<file path="src/rtl/mdu_pkg.sv">
// Shared definitions for the multiply/divide unit: datapath width, op codes, FSM states.
// MDU_DIV_EN (optional macro) enables the divider datapath in the files that import this package.
package mdu_pkg;

    localparam int unsigned MDU_XLEN = 32;

    typedef enum logic [1:0] {
        OP_MULT  = 2'b00,
        OP_MULTU = 2'b01,
        OP_DIV   = 2'b10,
        OP_DIVU  = 2'b11
    } mdu_op_e;

    typedef enum logic [1:0] {
        ST_IDLE,
        ST_RUN,
        ST_FIX
    } mdu_state_e;

    function automatic logic op_is_div(input logic [1:0] op);
        return op[1];
    endfunction

    function automatic logic op_is_signed(input logic [1:0] op);
        return ~op[0];
    endfunction

endpackage

</file>
<file path="src/rtl/mdu_iter_core.sv">
// One iteration of the multiply (shift-add) or restoring divide (shift-subtract) datapath.
// The divide step exists only when MDU_DIV_EN is defined.
module mdu_iter_core
    import mdu_pkg::*;
#(
    parameter int unsigned XLEN = MDU_XLEN
) (
    input  logic [2*XLEN-1:0] acc_i,
    input  logic [XLEN-1:0]   m_i,
`ifdef MDU_DIV_EN
    input  logic              is_div_i,
    input  logic [XLEN-1:0]   rem_i,
    output logic [XLEN-1:0]   rem_o,
`endif
    output logic [2*XLEN-1:0] acc_o
);

    logic [XLEN:0]     sum;
    logic [2*XLEN-1:0] mul_acc;

    // Multiplier bits sit in the low half and are consumed LSB first.
    always_comb begin
        sum     = {1'b0, acc_i[2*XLEN-1:XLEN]} + (acc_i[0] ? {1'b0, m_i} : {(XLEN+1){1'b0}});
        mul_acc = {sum, acc_i[XLEN-1:1]};
    end

`ifdef MDU_DIV_EN
    logic [XLEN:0] shifted;
    logic [XLEN:0] diff;

    // Dividend bits shift out of the low half MSB first; quotient bits shift in behind them.
    always_comb begin
        shifted = {rem_i, acc_i[XLEN-1]};
        diff    = shifted - {1'b0, m_i};
        acc_o   = mul_acc;
        rem_o   = rem_i;
        if (is_div_i) begin
            acc_o = {acc_i[2*XLEN-1:XLEN], acc_i[XLEN-2:0], ~diff[XLEN]};
            rem_o = diff[XLEN] ? shifted[XLEN-1:0] : diff[XLEN-1:0];
        end
    end
`else
    always_comb begin
        acc_o = mul_acc;
    end
`endif

endmodule

</file>
<file path="src/rtl/mult_div_unit.sv">
// MIPS multiply/divide unit with HI/LO; owns the FSM, iteration counter, sign flags and HI/LO.
// Define MDU_DIV_EN for the divider; otherwise DIV/DIVU report div_by_zero as unsupported.
module mult_div_unit
    import mdu_pkg::*;
#(
    parameter int unsigned XLEN = MDU_XLEN
) (
    input  logic            clk,
    input  logic            rstn,
    input  logic            start,
    input  logic [1:0]      op,
    input  logic [XLEN-1:0] rs_data,
    input  logic [XLEN-1:0] rt_data,
    input  logic            mthi,
    input  logic            mtlo,
    input  logic [XLEN-1:0] wdata,
    output logic            busy,
    output logic            done,
    output logic            div_by_zero,
    output logic [XLEN-1:0] hi,
    output logic [XLEN-1:0] lo
);

    localparam int unsigned CW = $clog2(XLEN);

    mdu_state_e        state_q;
    logic [CW-1:0]     cnt_q;
    logic [XLEN-1:0]   m_q, hi_q, lo_q;
    logic [2*XLEN-1:0] acc_q, acc_d;
    logic              neg_q, dbz_q, busy_q, done_q, dbz_pulse_q;
`ifdef MDU_DIV_EN
    logic              div_q, sign_a_q;
    logic [XLEN-1:0]   rem_q, rem_d;
`endif

    logic              sign_a, sign_b, start_div, start_dbz;
    logic [XLEN-1:0]   mag_a, mag_b;
    logic [2*XLEN-1:0] prod;
    logic [XLEN-1:0]   res_hi, res_lo;

    always_comb begin
        sign_a    = op_is_signed(op) & rs_data[XLEN-1];
        sign_b    = op_is_signed(op) & rt_data[XLEN-1];
        mag_a     = sign_a ? -rs_data : rs_data;
        mag_b     = sign_b ? -rt_data : rt_data;
        start_div = op_is_div(op);
`ifdef MDU_DIV_EN
        start_dbz = start_div && (rt_data == '0);
`else
        start_dbz = start_div;
`endif
    end

    // Sign fix-up applied while in FIX, written to HI/LO on the way back to IDLE.
    always_comb begin
        prod   = neg_q ? -acc_q : acc_q;
        res_hi = prod[2*XLEN-1:XLEN];
        res_lo = prod[XLEN-1:0];
`ifdef MDU_DIV_EN
        if (div_q) begin
            res_lo = neg_q ? -acc_q[XLEN-1:0] : acc_q[XLEN-1:0];
            res_hi = sign_a_q ? -rem_q : rem_q;
        end
`endif
    end

    mdu_iter_core #(.XLEN(XLEN)) u_core (
        .acc_i    (acc_q),
        .m_i      (m_q),
`ifdef MDU_DIV_EN
        .is_div_i (div_q),
        .rem_i    (rem_q),
        .rem_o    (rem_d),
`endif
        .acc_o    (acc_d)
    );

    always_ff @(posedge clk or negedge rstn) begin
        if (!rstn) begin
            state_q     <= ST_IDLE;
            cnt_q       <= '0;
            m_q         <= '0;
            acc_q       <= '0;
            hi_q        <= '0;
            lo_q        <= '0;
            neg_q       <= 1'b0;
            dbz_q       <= 1'b0;
            busy_q      <= 1'b0;
            done_q      <= 1'b0;
            dbz_pulse_q <= 1'b0;
`ifdef MDU_DIV_EN
            div_q       <= 1'b0;
            sign_a_q    <= 1'b0;
            rem_q       <= '0;
`endif
        end else begin
            done_q      <= 1'b0;
            dbz_pulse_q <= 1'b0;
            case (state_q)
                ST_IDLE: begin
                    if (start) begin
                        busy_q <= 1'b1;
                        neg_q  <= sign_a ^ sign_b;
                        dbz_q  <= start_dbz;
                        m_q    <= start_div ? mag_b : mag_a;
                        acc_q  <= {{XLEN{1'b0}}, (start_div ? mag_a : mag_b)};
`ifdef MDU_DIV_EN
                        div_q    <= start_div;
                        sign_a_q <= sign_a;
                        rem_q    <= '0;
`endif
                        // A rejected divide waits one extra cycle in FIX so done lands 2 edges after start.
                        if (start_dbz) begin
                            state_q <= ST_FIX;
                            cnt_q   <= CW'(1);
                        end else begin
                            state_q <= ST_RUN;
                            cnt_q   <= CW'(XLEN-1);
                        end
                    end else begin
                        if (mthi) hi_q <= wdata;
                        if (mtlo) lo_q <= wdata;
                    end
                end
                ST_RUN: begin
                    acc_q <= acc_d;
`ifdef MDU_DIV_EN
                    rem_q <= rem_d;
`endif
                    if (cnt_q == '0) state_q <= ST_FIX;
                    else             cnt_q   <= cnt_q - 1'b1;
                end
                ST_FIX: begin
                    if (cnt_q != '0) begin
                        cnt_q <= cnt_q - 1'b1;
                    end else begin
                        state_q     <= ST_IDLE;
                        busy_q      <= 1'b0;
                        done_q      <= 1'b1;
                        dbz_pulse_q <= dbz_q;
                        if (!dbz_q) begin
                            hi_q <= res_hi;
                            lo_q <= res_lo;
                        end
                    end
                end
                default: state_q <= ST_IDLE;
            endcase
        end
    end

    assign busy        = busy_q;
    assign done        = done_q;
    assign div_by_zero = dbz_pulse_q;
    assign hi          = hi_q;
    assign lo          = lo_q;

endmodule

</file>
<file path="config.mk">
export PLATFORM = asap7
export DESIGN_NAME = mult_div_unit
export DESIGN_NICKNAME = d
export VERILOG_FILES = /design/src/rtl/mdu_pkg.sv /design/src/rtl/mdu_iter_core.sv /design/src/rtl/mult_div_unit.sv
export SDC_FILE = /design/constraint.sdc
export NUM_CORES = 1
export LEC_CHECK = 0
export BUFFER_PORTS_ARGS = -buffer_cell BUFx4_ASAP7_75t_R
export CORE_UTILIZATION = 40
export CORNER = TC
export DETAILED_ROUTE_END_ITERATION = 8
export PLACE_DENSITY_LB_ADDON = 0.1
export SYNTH_ARGS = -nofsm -noshare
export SYNTH_HDL_FRONTEND = slang
export SYNTH_SLANG_ARGS = --single-unit
</file>
<file path="constraint.sdc">
# times in ps, capacitances in fF
create_clock -name clk -period 620 [get_ports clk]
set_input_delay 0 -clock clk [delete_from_list [all_inputs] [get_ports clk]]
set_output_delay 0 -clock clk [all_outputs]
set_load 3 [all_outputs]
</file>
==> metrics.cfg, run 1 <==
[outcome]
status = completed

[cts]
cts-root-buf = BUFx8
cts_resized = 0
cts_setup_buffers = 0
clock_latency_ps = 83
cts_buffers = 17
cts_hold_buf = 204
h-tree-depth = 4
clk_pin_slew_ps = 17
cts_tree = done
clockBufferDepth = 2
clock-sinks = 172

[critical_path]
rr_worst_depth = 11
cp-start-kind = flip-flop
worstPathMaxFanout = 8
reg2reg_setup_slack_ps = 107
worstPathRequired_ps = 681
worstSetupPathType = flip-flop to flip-flop
cp_data_arrival_time_ps = 575
cp-end-kind = flip-flop
r2r_end = acc_q[51]$_DFFE_PN0P_
r2r-start = acc_q[32]$_DFFE_PN0P_

[layout]
multi_input_area_um2 = 132
ff_latch_area_um2 = 65.2
final_common_cell = BUFx2
fillerInstances = 2773
nets = 2165
diodes = 0
syn_to_final_growth_pct = 21.3
drive_above_1_share_pct = 43.7
final_cell_mix = BUFx2 (204), DFFASRHQNx1 (172), TIEHIx1 (172), BUFx4 (168), AO21x1 (141)

[global_routing]
grt_usage_pct = 12.6
grt_pass1_vias = 15600
grt_pass1_wl_um = 9540
grt_overflow = 0
grt_max_degree = 83

[route]
drcViolationCount = 0
viasPerCell = 8.06
route.m4.wl_um = 595
wl_m3_um = 3230
wl_um = 6620
drt-wirelength-per-cell_um = 2.95
drt-m2-wl_um = 2650
ant_nets = 0
drtIter0Drc = 425
vias = 18100
first_pass_iters = 8

[floorplanning]
io_pins = 170
start_util_pct = 40.7
die_width_um = 25.0
num_rows = 84
die_h_um = 25.0
dieArea_um2 = 625
core_area_um2 = 521

[synth]
yosys_warnings = 1
synthFlopType = DFFASRHQNx1
seq_area_frac_synth_pct = 30.8
synth.distinct_cells = 42
netlist.area_leader.share_pct = 30.8
synth_cells = 1596
netlist_area_um2 = 212
syn_avg_cell_area_um2 = 0.133
async_flop_share_pct = 100
yosysTopAreaCell = DFFASRHQNx1
synthTopCellsByArea = DFFASRHQNx1 (31%), XNOR2x2 (9.0%), AO21x1 (5.8%)
ys_seq_elements = 172

[worst_hold_path]
hp-class = input port to flip-flop
hold_start = rt_data[25]
hold_depth = 4
min_to = acc_q[25]$_DFFE_PN0P_

[power_and_ir_drop]
p_total_uw = 2850
ir_drop_mv = 3.55
pwr_density_cell_nw_per_um2 = 11100
p_leak_uw = 0.195

[sta]
final.setup.tns_ps = 0
fin_worst_skew_ps = 7.81
slew_headroom_pct = 26.4
period_share_pct = 82.8
setup_viol = 0
fmax_mhz = 1950
drv_slew = 0
hold_viol = 0
fin_crit_ps = 513
rsz0062_at_grt = false
tightest_slew_ps = 235

[placed_design]
dp_hpwl_um = 5030
place_congestion = 0.610
numPortBuffers = 169

[run]
cap_violations = 0

## per-layer routing
metal | vias to the layer above | global-route usage (%) | part of all wire (%)
M1 | 6454 | - | -
M2 | 10300 | 30.5 | 40
M3 | 1164 | 25.6 | 49
M4 | 128 | 2.78 | 9.0
M5 | 0 | 2.48 | 2.3
M6 | 0 | 0 | 0
M7 | - | 0 | 0
## power by group
part	leakage, µW	switching, µW	internal [µW]
logic	0.156	817	883
clock network	0.0101	158	195
registers	0.0295	255	538
total	0.195	1230	1620
## stage by stage
stage / setup slack [ps] / std cells / cell area, µm² / util [%] / hold slack [ps]
2_1_floorplan: 90.2 / 1767 / 219 / - / -21.2
6_report: 107 / 2242 / 257 / 49.3 / 5.44
3_5_place_dp: 114 / 2006 / 234 / 45.1 / 14.0
4_1_cts: 111 / 2242 / 257 / 49.3 / 0.177
3_3_place_gp: 117 / 2006 / 234 / 45.1 / 15.5
5_1_grt: 87.0 / 2242 / 257 / 49.3 / 2.04
## worst max-delay path by stage
stage | start | end | slack (ps) | cells past startpoint
after floorplan | acc_q[0]$_DFFE_PN0P_ | acc_q[51]$_DFFE_PN0P_ | 90 | 14
after global placement | acc_q[32]$_DFFE_PN0P_ | acc_q[51]$_DFFE_PN0P_ | 117 | 11
after detailed placement | acc_q[32]$_DFFE_PN0P_ | acc_q[51]$_DFFE_PN0P_ | 114 | 11
after CTS | acc_q[32]$_DFFE_PN0P_ | acc_q[51]$_DFFE_PN0P_ | 111 | 11
after global routing | acc_q[32]$_DFFE_PN0P_ | acc_q[51]$_DFFE_PN0P_ | 87 | 11
final | acc_q[32]$_DFFE_PN0P_ | acc_q[51]$_DFFE_PN0P_ | 107 | 11
## synthesized netlist by cell type, drive strengths merged (22+ instances only)
cell / count
AND2: 78
AND3: 66
AND4: 41
AO21: 141
AO221: 30
AO32: 32
AOI21: 52
BUF: 115
DFFASRHQN: 172
INV: 138
NAND2: 84
NOR2: 55
OA21: 77
OA211: 81
OAI21: 26
OAI22: 40
OR2: 40
OR3: 55
OR4: 22
XNOR2: 119
XOR2: 51
## worst max-delay path: stages (launching register included)
cell,delay [ps]
DFFASRHQNx1,89
NOR2x1,24
AND2x2,29
FAx1,54
NOR3x1,33
AO221x1,41
AO32x1,39
AO32x1,47
AO32x1,51
AO21x1,28
XOR2x2,33
AO32x1,23
## cell type report
class	instances	area share [%]
clock inverter	15	0.784
multi-input combinational	1170	51.3
tie	172	2.93
inverter	138	2.35
clock buffer	17	2.07
timing repair buffer	390	13.2
sequential	172	25.4
tap	168	1.91
## logic make-up after synthesis
kind of cell,count (synthesis),synth area share (%)
other cells,1,0.0207
compound gates,519,28.2
buf+inv,253,6.90
flops,172,30.8
simple gates,465,20.1
fa+ha+maj,16,1.03
xor+xnor,170,12.9
## sequential cells by signal, indices dropped and copies added, names as in the netlist
| signal | count |
|---|---|
| lo | 32 |
| acc_q | 64 |
| cnt_q | 5 |
| neg_q | 1 |
| busy | 1 |
| hi | 32 |
| state_q | 2 |
| done | 1 |
| m_q | 32 |
| div_by_zero | 1 |
| dbz_q | 1 |
Power figures use the tool's default switching activity.
==> run 2, diff against run 1 <==
Clock period 620 ps to 460 ps, I/O delays scaled along.
==> run 2 against run 1 <==
  * Global-route usage increased by 0.11 points
  * Register-to-register slack got worse by 100 ps
  * Largest cell class unchanged
  * Utilization increased by 0.63 points
  * First-iteration DRC count down 2.4%
  * Sequential share of layout area down 0.32 points
  * Highest routed layer unchanged
  * Sequential power rose by 27%
  * Worst hold slack lost 1.7 ps
==> metrics.cfg, run 2 (same netlist as run 1, synthesis figures left out) <==
[route]
drt-m2-wl_um = 2600
route.m4.wl_um = 659
drt-wirelength-per-cell_um = 2.91
first_pass_iters = 4
viasPerCell = 8.00
drcViolationCount = 0
ant_nets = 0
drtIter0Drc = 415
wl_m3_um = 3230
vias = 18200
wl_um = 6640

[layout]
regMostFlops = acc_q
syn_to_final_growth_pct = 22.8
diodes = 0
stdcell_count = 2279
fillerInstances = 2864
final_common_cell = BUFx2
largest_reg_flops = 64
final_util_pct = 49.9
drive_above_1_share_pct = 44.8
nets = 2202
final_cell_mix = BUFx2 (203), DFFASRHQNx1 (172), TIEHIx1 (172), BUFx4 (169), AO21x1 (141)

[global_routing]
grt_pass1_vias = 15900
grt_overflow = 0
grt_usage_pct = 12.7
grt_max_degree = 55
grt_pass1_wl_um = 9690

[floorplanning]
core_area_um2 = 521
dieArea_um2 = 625
die_width_um = 25.0
die_h_um = 25.0
num_rows = 84
io_pins = 170
start_util_pct = 40.7

[outcome]
status = completed

[critical_path]
cp_common_cell = AO32x1
worstSetupPathType = flip-flop to flip-flop
cp_data_arrival_time_ps = 516
worstPathMaxFanout = 5
cp-start-kind = flip-flop
worstPathRequired_ps = 520
max_stage_delay_ps = 83
slowest_stage = DFFASRHQNx1
cp_cell_sequence = INVx4 -> AND2x4 -> FAx1 -> BUFx3 -> AOI221x1 -> AO221x1 -> AO32x1 -> AO32x1 -> AO32x2 -> AO21x1 -> XOR2x2 -> AO32x1
cp_num_buf_inv = 2
critPathTopFamily = compound AO/OA/AOI/OAI gates
cp-end-kind = flip-flop

[sta]
final.setup.tns_ps = 0
fin_worst_skew_ps = 7.45
holdWs_ps = 3.71
fin_crit_ps = 456
hold_viol = 0
rsz0062_at_grt = true
slew_headroom_pct = 15.4
fmax_mhz = 2190
period_share_pct = 99.2
drv_slew = 0
setup_viol = 0
tightest_slew_ps = 271

[worst_hold_path]
hp-class = input port to flip-flop

[power_and_ir_drop]
pwr_density_cell_nw_per_um2 = 15000
p_total_uw = 3900
ir_drop_mv = 5.06
p_leak_uw = 0.202

[placed_design]
numPortBuffers = 169
place_congestion = 0.612
placed_cells = 2041
dp_hpwl_um = 5130

[cts]
cts_buffers = 17
cts_tree = done
clock_latency_ps = 83
cts-root-buf = BUFx8
clockBufferDepth = 2
h-tree-depth = 4
clock-sinks = 172
clk_pin_slew_ps = 15

[run]
cap_violations = 0

==> run 2: changes by cell type in the layout (fill, tap and decap cells not counted), sizes merged <==
| cell | change |
|---|---|
| BUF | +42 |
| CKINVDC | -2 |
| INV | -3 |
==> run 2: area by class of cell <==
type                       count  area (µm²)  share of cell area (%)
multi-input combinational   1170         132                    50.7
sequential                   172        65.2                    25.1
timing repair buffer         427        37.2                    14.3
tie                          172        7.52                    2.89
inverter                     138        6.08                    2.34
clock buffer                  22        6.04                    2.32
tap                          168        4.90                    1.88
clock inverter                10        1.18                   0.454
==> run 2: worst reg2reg max path: cells and delay by family (launching register included) <==
family,cells,stage delay [ps]
flops,1,83
fa+ha+maj,1,24
compound gates,7,229
xor+xnor,1,32
simple gates,1,23
buf+inv,2,44
==> run 2: metrics by stage <==
step                setup WS (ps)  area, µm²
floorplan                   -18.0        219
global route                -6.78        260
global placement             7.41        237
CTS                          1.82        259
detailed placement           2.73        237
finish                       3.60        260
==> run 2: layer usage <==
layer  vias to the layer above  track usage, %  share of wire (%)
M5                           0            2.69                2.3
M7                           -               0                  0
M1                        6528               -                  -
M4                         104            2.70                9.9
M2                       10300            30.9                 39
M6                           0               0                  0
M3                        1273            25.7                 49
==> run 2: final timing paths <==
| path | depth (start not counted) | start | end | slack (ps) |
|---|---|---|---|---|
| setup / recovery | 12 | acc_q[0]$_DFFE_PN0P_ | acc_q[51]$_DFFE_PN0P_ | 4 |
| hold / removal | 4 | rt_data[0] | acc_q[0]$_DFFE_PN0P_ | 4 |
| setup reg to reg | 12 | acc_q[0]$_DFFE_PN0P_ | acc_q[51]$_DFFE_PN0P_ | 4 |
| hold reg to reg | 1 | hi[6]$_DFFE_PN0P_ | hi[6]$_DFFE_PN0P_ | 57 |
| max in group asynchronous | 5 | rstn | acc_q[11]$_DFFE_PN0P_ | 352 |
| min in group asynchronous | 5 | rstn | lo[18]$_DFFE_PN0P_ | 5 |
==> run 2: report_power, final <==
group	internal, µW	switching (µW)	leakage, µW
clock	287	205	0.0106
sequential	725	285	0.0295
combinational	1230	1170	0.161
==> run 2: timing repair <==
action                                  in CTS  in global routing
resized for setup                            0                  4
hold endpoints to repair                   162                  0
setup buffers                                0                  4
hold buffers                               201                  0
endpoints found under the setup margin       0                 15
==> run 3, diff against run 2 <==
Settings changed: CORE_ASPECT_RATIO set to 0.9.
==> run 3 against run 2 <==
  * Final area increased by 0.89%
  * Utilization rose by 0.25 points
  * Sequential power hardly changed
  * Register-to-register slack lost 3 ps
  * Via count increased by 1.7%
  * Final cell count grew 0.66%
  * Sequential cell count unchanged
  * Die area about the same
  * Clock power rose by 3%
  * Global-route usage up 0.33 points
  * Highest routed layer is now M6
==> metrics.cfg, run 3 (same netlist as run 1, synthesis figures left out) <==
[outcome]
status = completed

[global_routing]
grt_usage_pct = 13.1
grt_pass1_wl_um = 9950
grt_max_degree = 66
grt_pass1_vias = 15900
grt_overflow = 0

[critical_path]
worstPathMaxFanout = 60
cp-start-kind = flip-flop
rr_worst_depth = 9
r2r-start = acc_q[0]$_DFFE_PN0P_
cp_data_arrival_time_ps = 522
worstPathRequired_ps = 523
cp-end-kind = flip-flop
worstSetupPathType = flip-flop to flip-flop
r2r_end = hi[30]$_DFFE_PN0P_
reg2reg_setup_slack_ps = 1

[layout]
final_common_cell = BUFx2
syn_to_final_growth_pct = 23.9
regMostFlops = acc_q
drive_above_1_share_pct = 45.4
final_cell_mix = BUFx2 (221), DFFASRHQNx1 (172), TIEHIx1 (172), BUFx4 (168), AO21x1 (141)
fillerInstances = 2753
diodes = 0
largest_reg_flops = 64
stdcell_area_um2 = 262
final_util_pct = 50.2
nets = 2226

[route]
ant_nets = 0
first_pass_iters = 4
wl_um = 6870
drtIter0Drc = 511
viasPerCell = 8.08
drt-wirelength-per-cell_um = 2.99
drcViolationCount = 0
vias = 18500

[sta]
fin_worst_skew_ps = 7.56
slew_headroom_pct = 10.5
setup_viol = 0
final.setup.tns_ps = 0
fmax_mhz = 2180
period_share_pct = 99.8
tightest_slew_ps = 286
drv_slew = 0
hold_viol = 0
rsz0062_at_grt = true
fin_crit_ps = 459

[floorplanning]
die_width_um = 26.2
num_rows = 80
core_area_um2 = 523
die_h_um = 23.8
io_pins = 170
start_util_pct = 40.5
dieArea_um2 = 625

[worst_hold_path]
min_to = lo[28]$_DFFE_PN0P_
hold_depth = 5
hp-class = input port to flip-flop
hold_start = wdata[28]

[placed_design]
dp_hpwl_um = 5240
place_congestion = 0.633
numPortBuffers = 169
placed_area_um2 = 238

[power_and_ir_drop]
p_seq_share_pct = 25.5
power.share.combinational_pct = 61.7
pwr_density_cell_nw_per_um2 = 15100
p_leak_uw = 0.205
p_total_uw = 3960
p_int_uw = 2270
p_switching_uw = 1680
ir_drop_mv = 4.17
p_sw_share_pct = 42.6
clock_power_share_pct = 12.8

[cts]
cts_tree = done
clock-sinks = 172
cts_buffers = 17
clk_pin_slew_ps = 14
clock_latency_ps = 85
h-tree-depth = 4
clockBufferDepth = 2
cts-root-buf = BUFx8

[run]
cap_violations = 0

## run 3: per-layer routing
| metal | up-vias | GRT usage [%] | routed length (µm) |
|---|---|---|---|
| M5 | 2 | 3.34 | 204 |
| M3 | 1335 | 25.0 | 3200 |
| M7 | - | 0 | 0 |
| M6 | 0 | 0 | 5 |
| M2 | 10500 | 31.9 | 2740 |
| M4 | 140 | 3.84 | 719 |
| M1 | 6575 | - | - |
## run 3: repair_timing
| item | in CTS | in global routing |
|---|---|---|
| setup buffers | 0 | 1 |
| gates resized for setup | 1 | 4 |
| endpoints found under the hold margin | 180 | 6 |
| setup endpoints to repair | 1 | 14 |
| hold buffers | 215 | 6 |
## run 3: power groups by stage
stage          clock network (µW)  logic, µW  registers (µW)
2_1_floorplan                   0       1940             905
3_3_place_gp                    0       2320            1010
3_5_place_dp                    0       2330            1010
4_1_cts                       510       2420            1000
5_1_grt                       524       2530            1020
6_report                      507       2440            1010
## run 3: how the worst max path moves through the flow
stage	startpoint	end	cells after the start	slack (ps)
finish	acc_q[0]$_DFFE_PN0P_	hi[30]$_DFFE_PN0P_	9	1
global route	acc_q[0]$_DFFE_PN0P_	acc_q[51]$_DFFE_PN0P_	12	-3
CTS	acc_q[0]$_DFFE_PN0P_	hi[30]$_DFFE_PN0P_	9	3
detailed placement	acc_q[0]$_DFFE_PN0P_	hi[30]$_DFFE_PN0P_	9	4
global placement	acc_q[0]$_DFFE_PN0P_	hi[30]$_DFFE_PN0P_	9	8
floorplan	acc_q[0]$_DFFE_PN0P_	acc_q[51]$_DFFE_PN0P_	14	-18
## run 3: layout make-up
cell class,instances,area (µm²),share of cell area (%)
inverters,138,6.08,2.32
flip-flops and latches,172,65.2,24.9
clock buffers,22,6.27,2.39
clock inverters,9,1.33,0.506
well taps,160,4.67,1.78
tie cells,172,7.52,2.87
repair buffers,451,39.3,15.0
multi-input cells,1170,132,50.3
## run 3: worst max-delay path, stage by stage, from the launching register on
cell and delay (ps):
DFFASRHQNx1 77, BUFx12 45, AND5x2 57, AND3x2 38, AND4x2 44, AND4x1 44
AO21x1 29, OA21x2 24, XOR2x2 23, AO221x1 23
## run 3: metrics by stage
step,setup WS [ps],hold WS (ps),instances
finish,0.980,4.07,2294
global route,-3.49,0.125,2294
CTS,3.19,0.144,2287
detailed placement,3.70,21.8,2041
global placement,8.17,18.9,2041
floorplan,-18.0,-21.2,1767
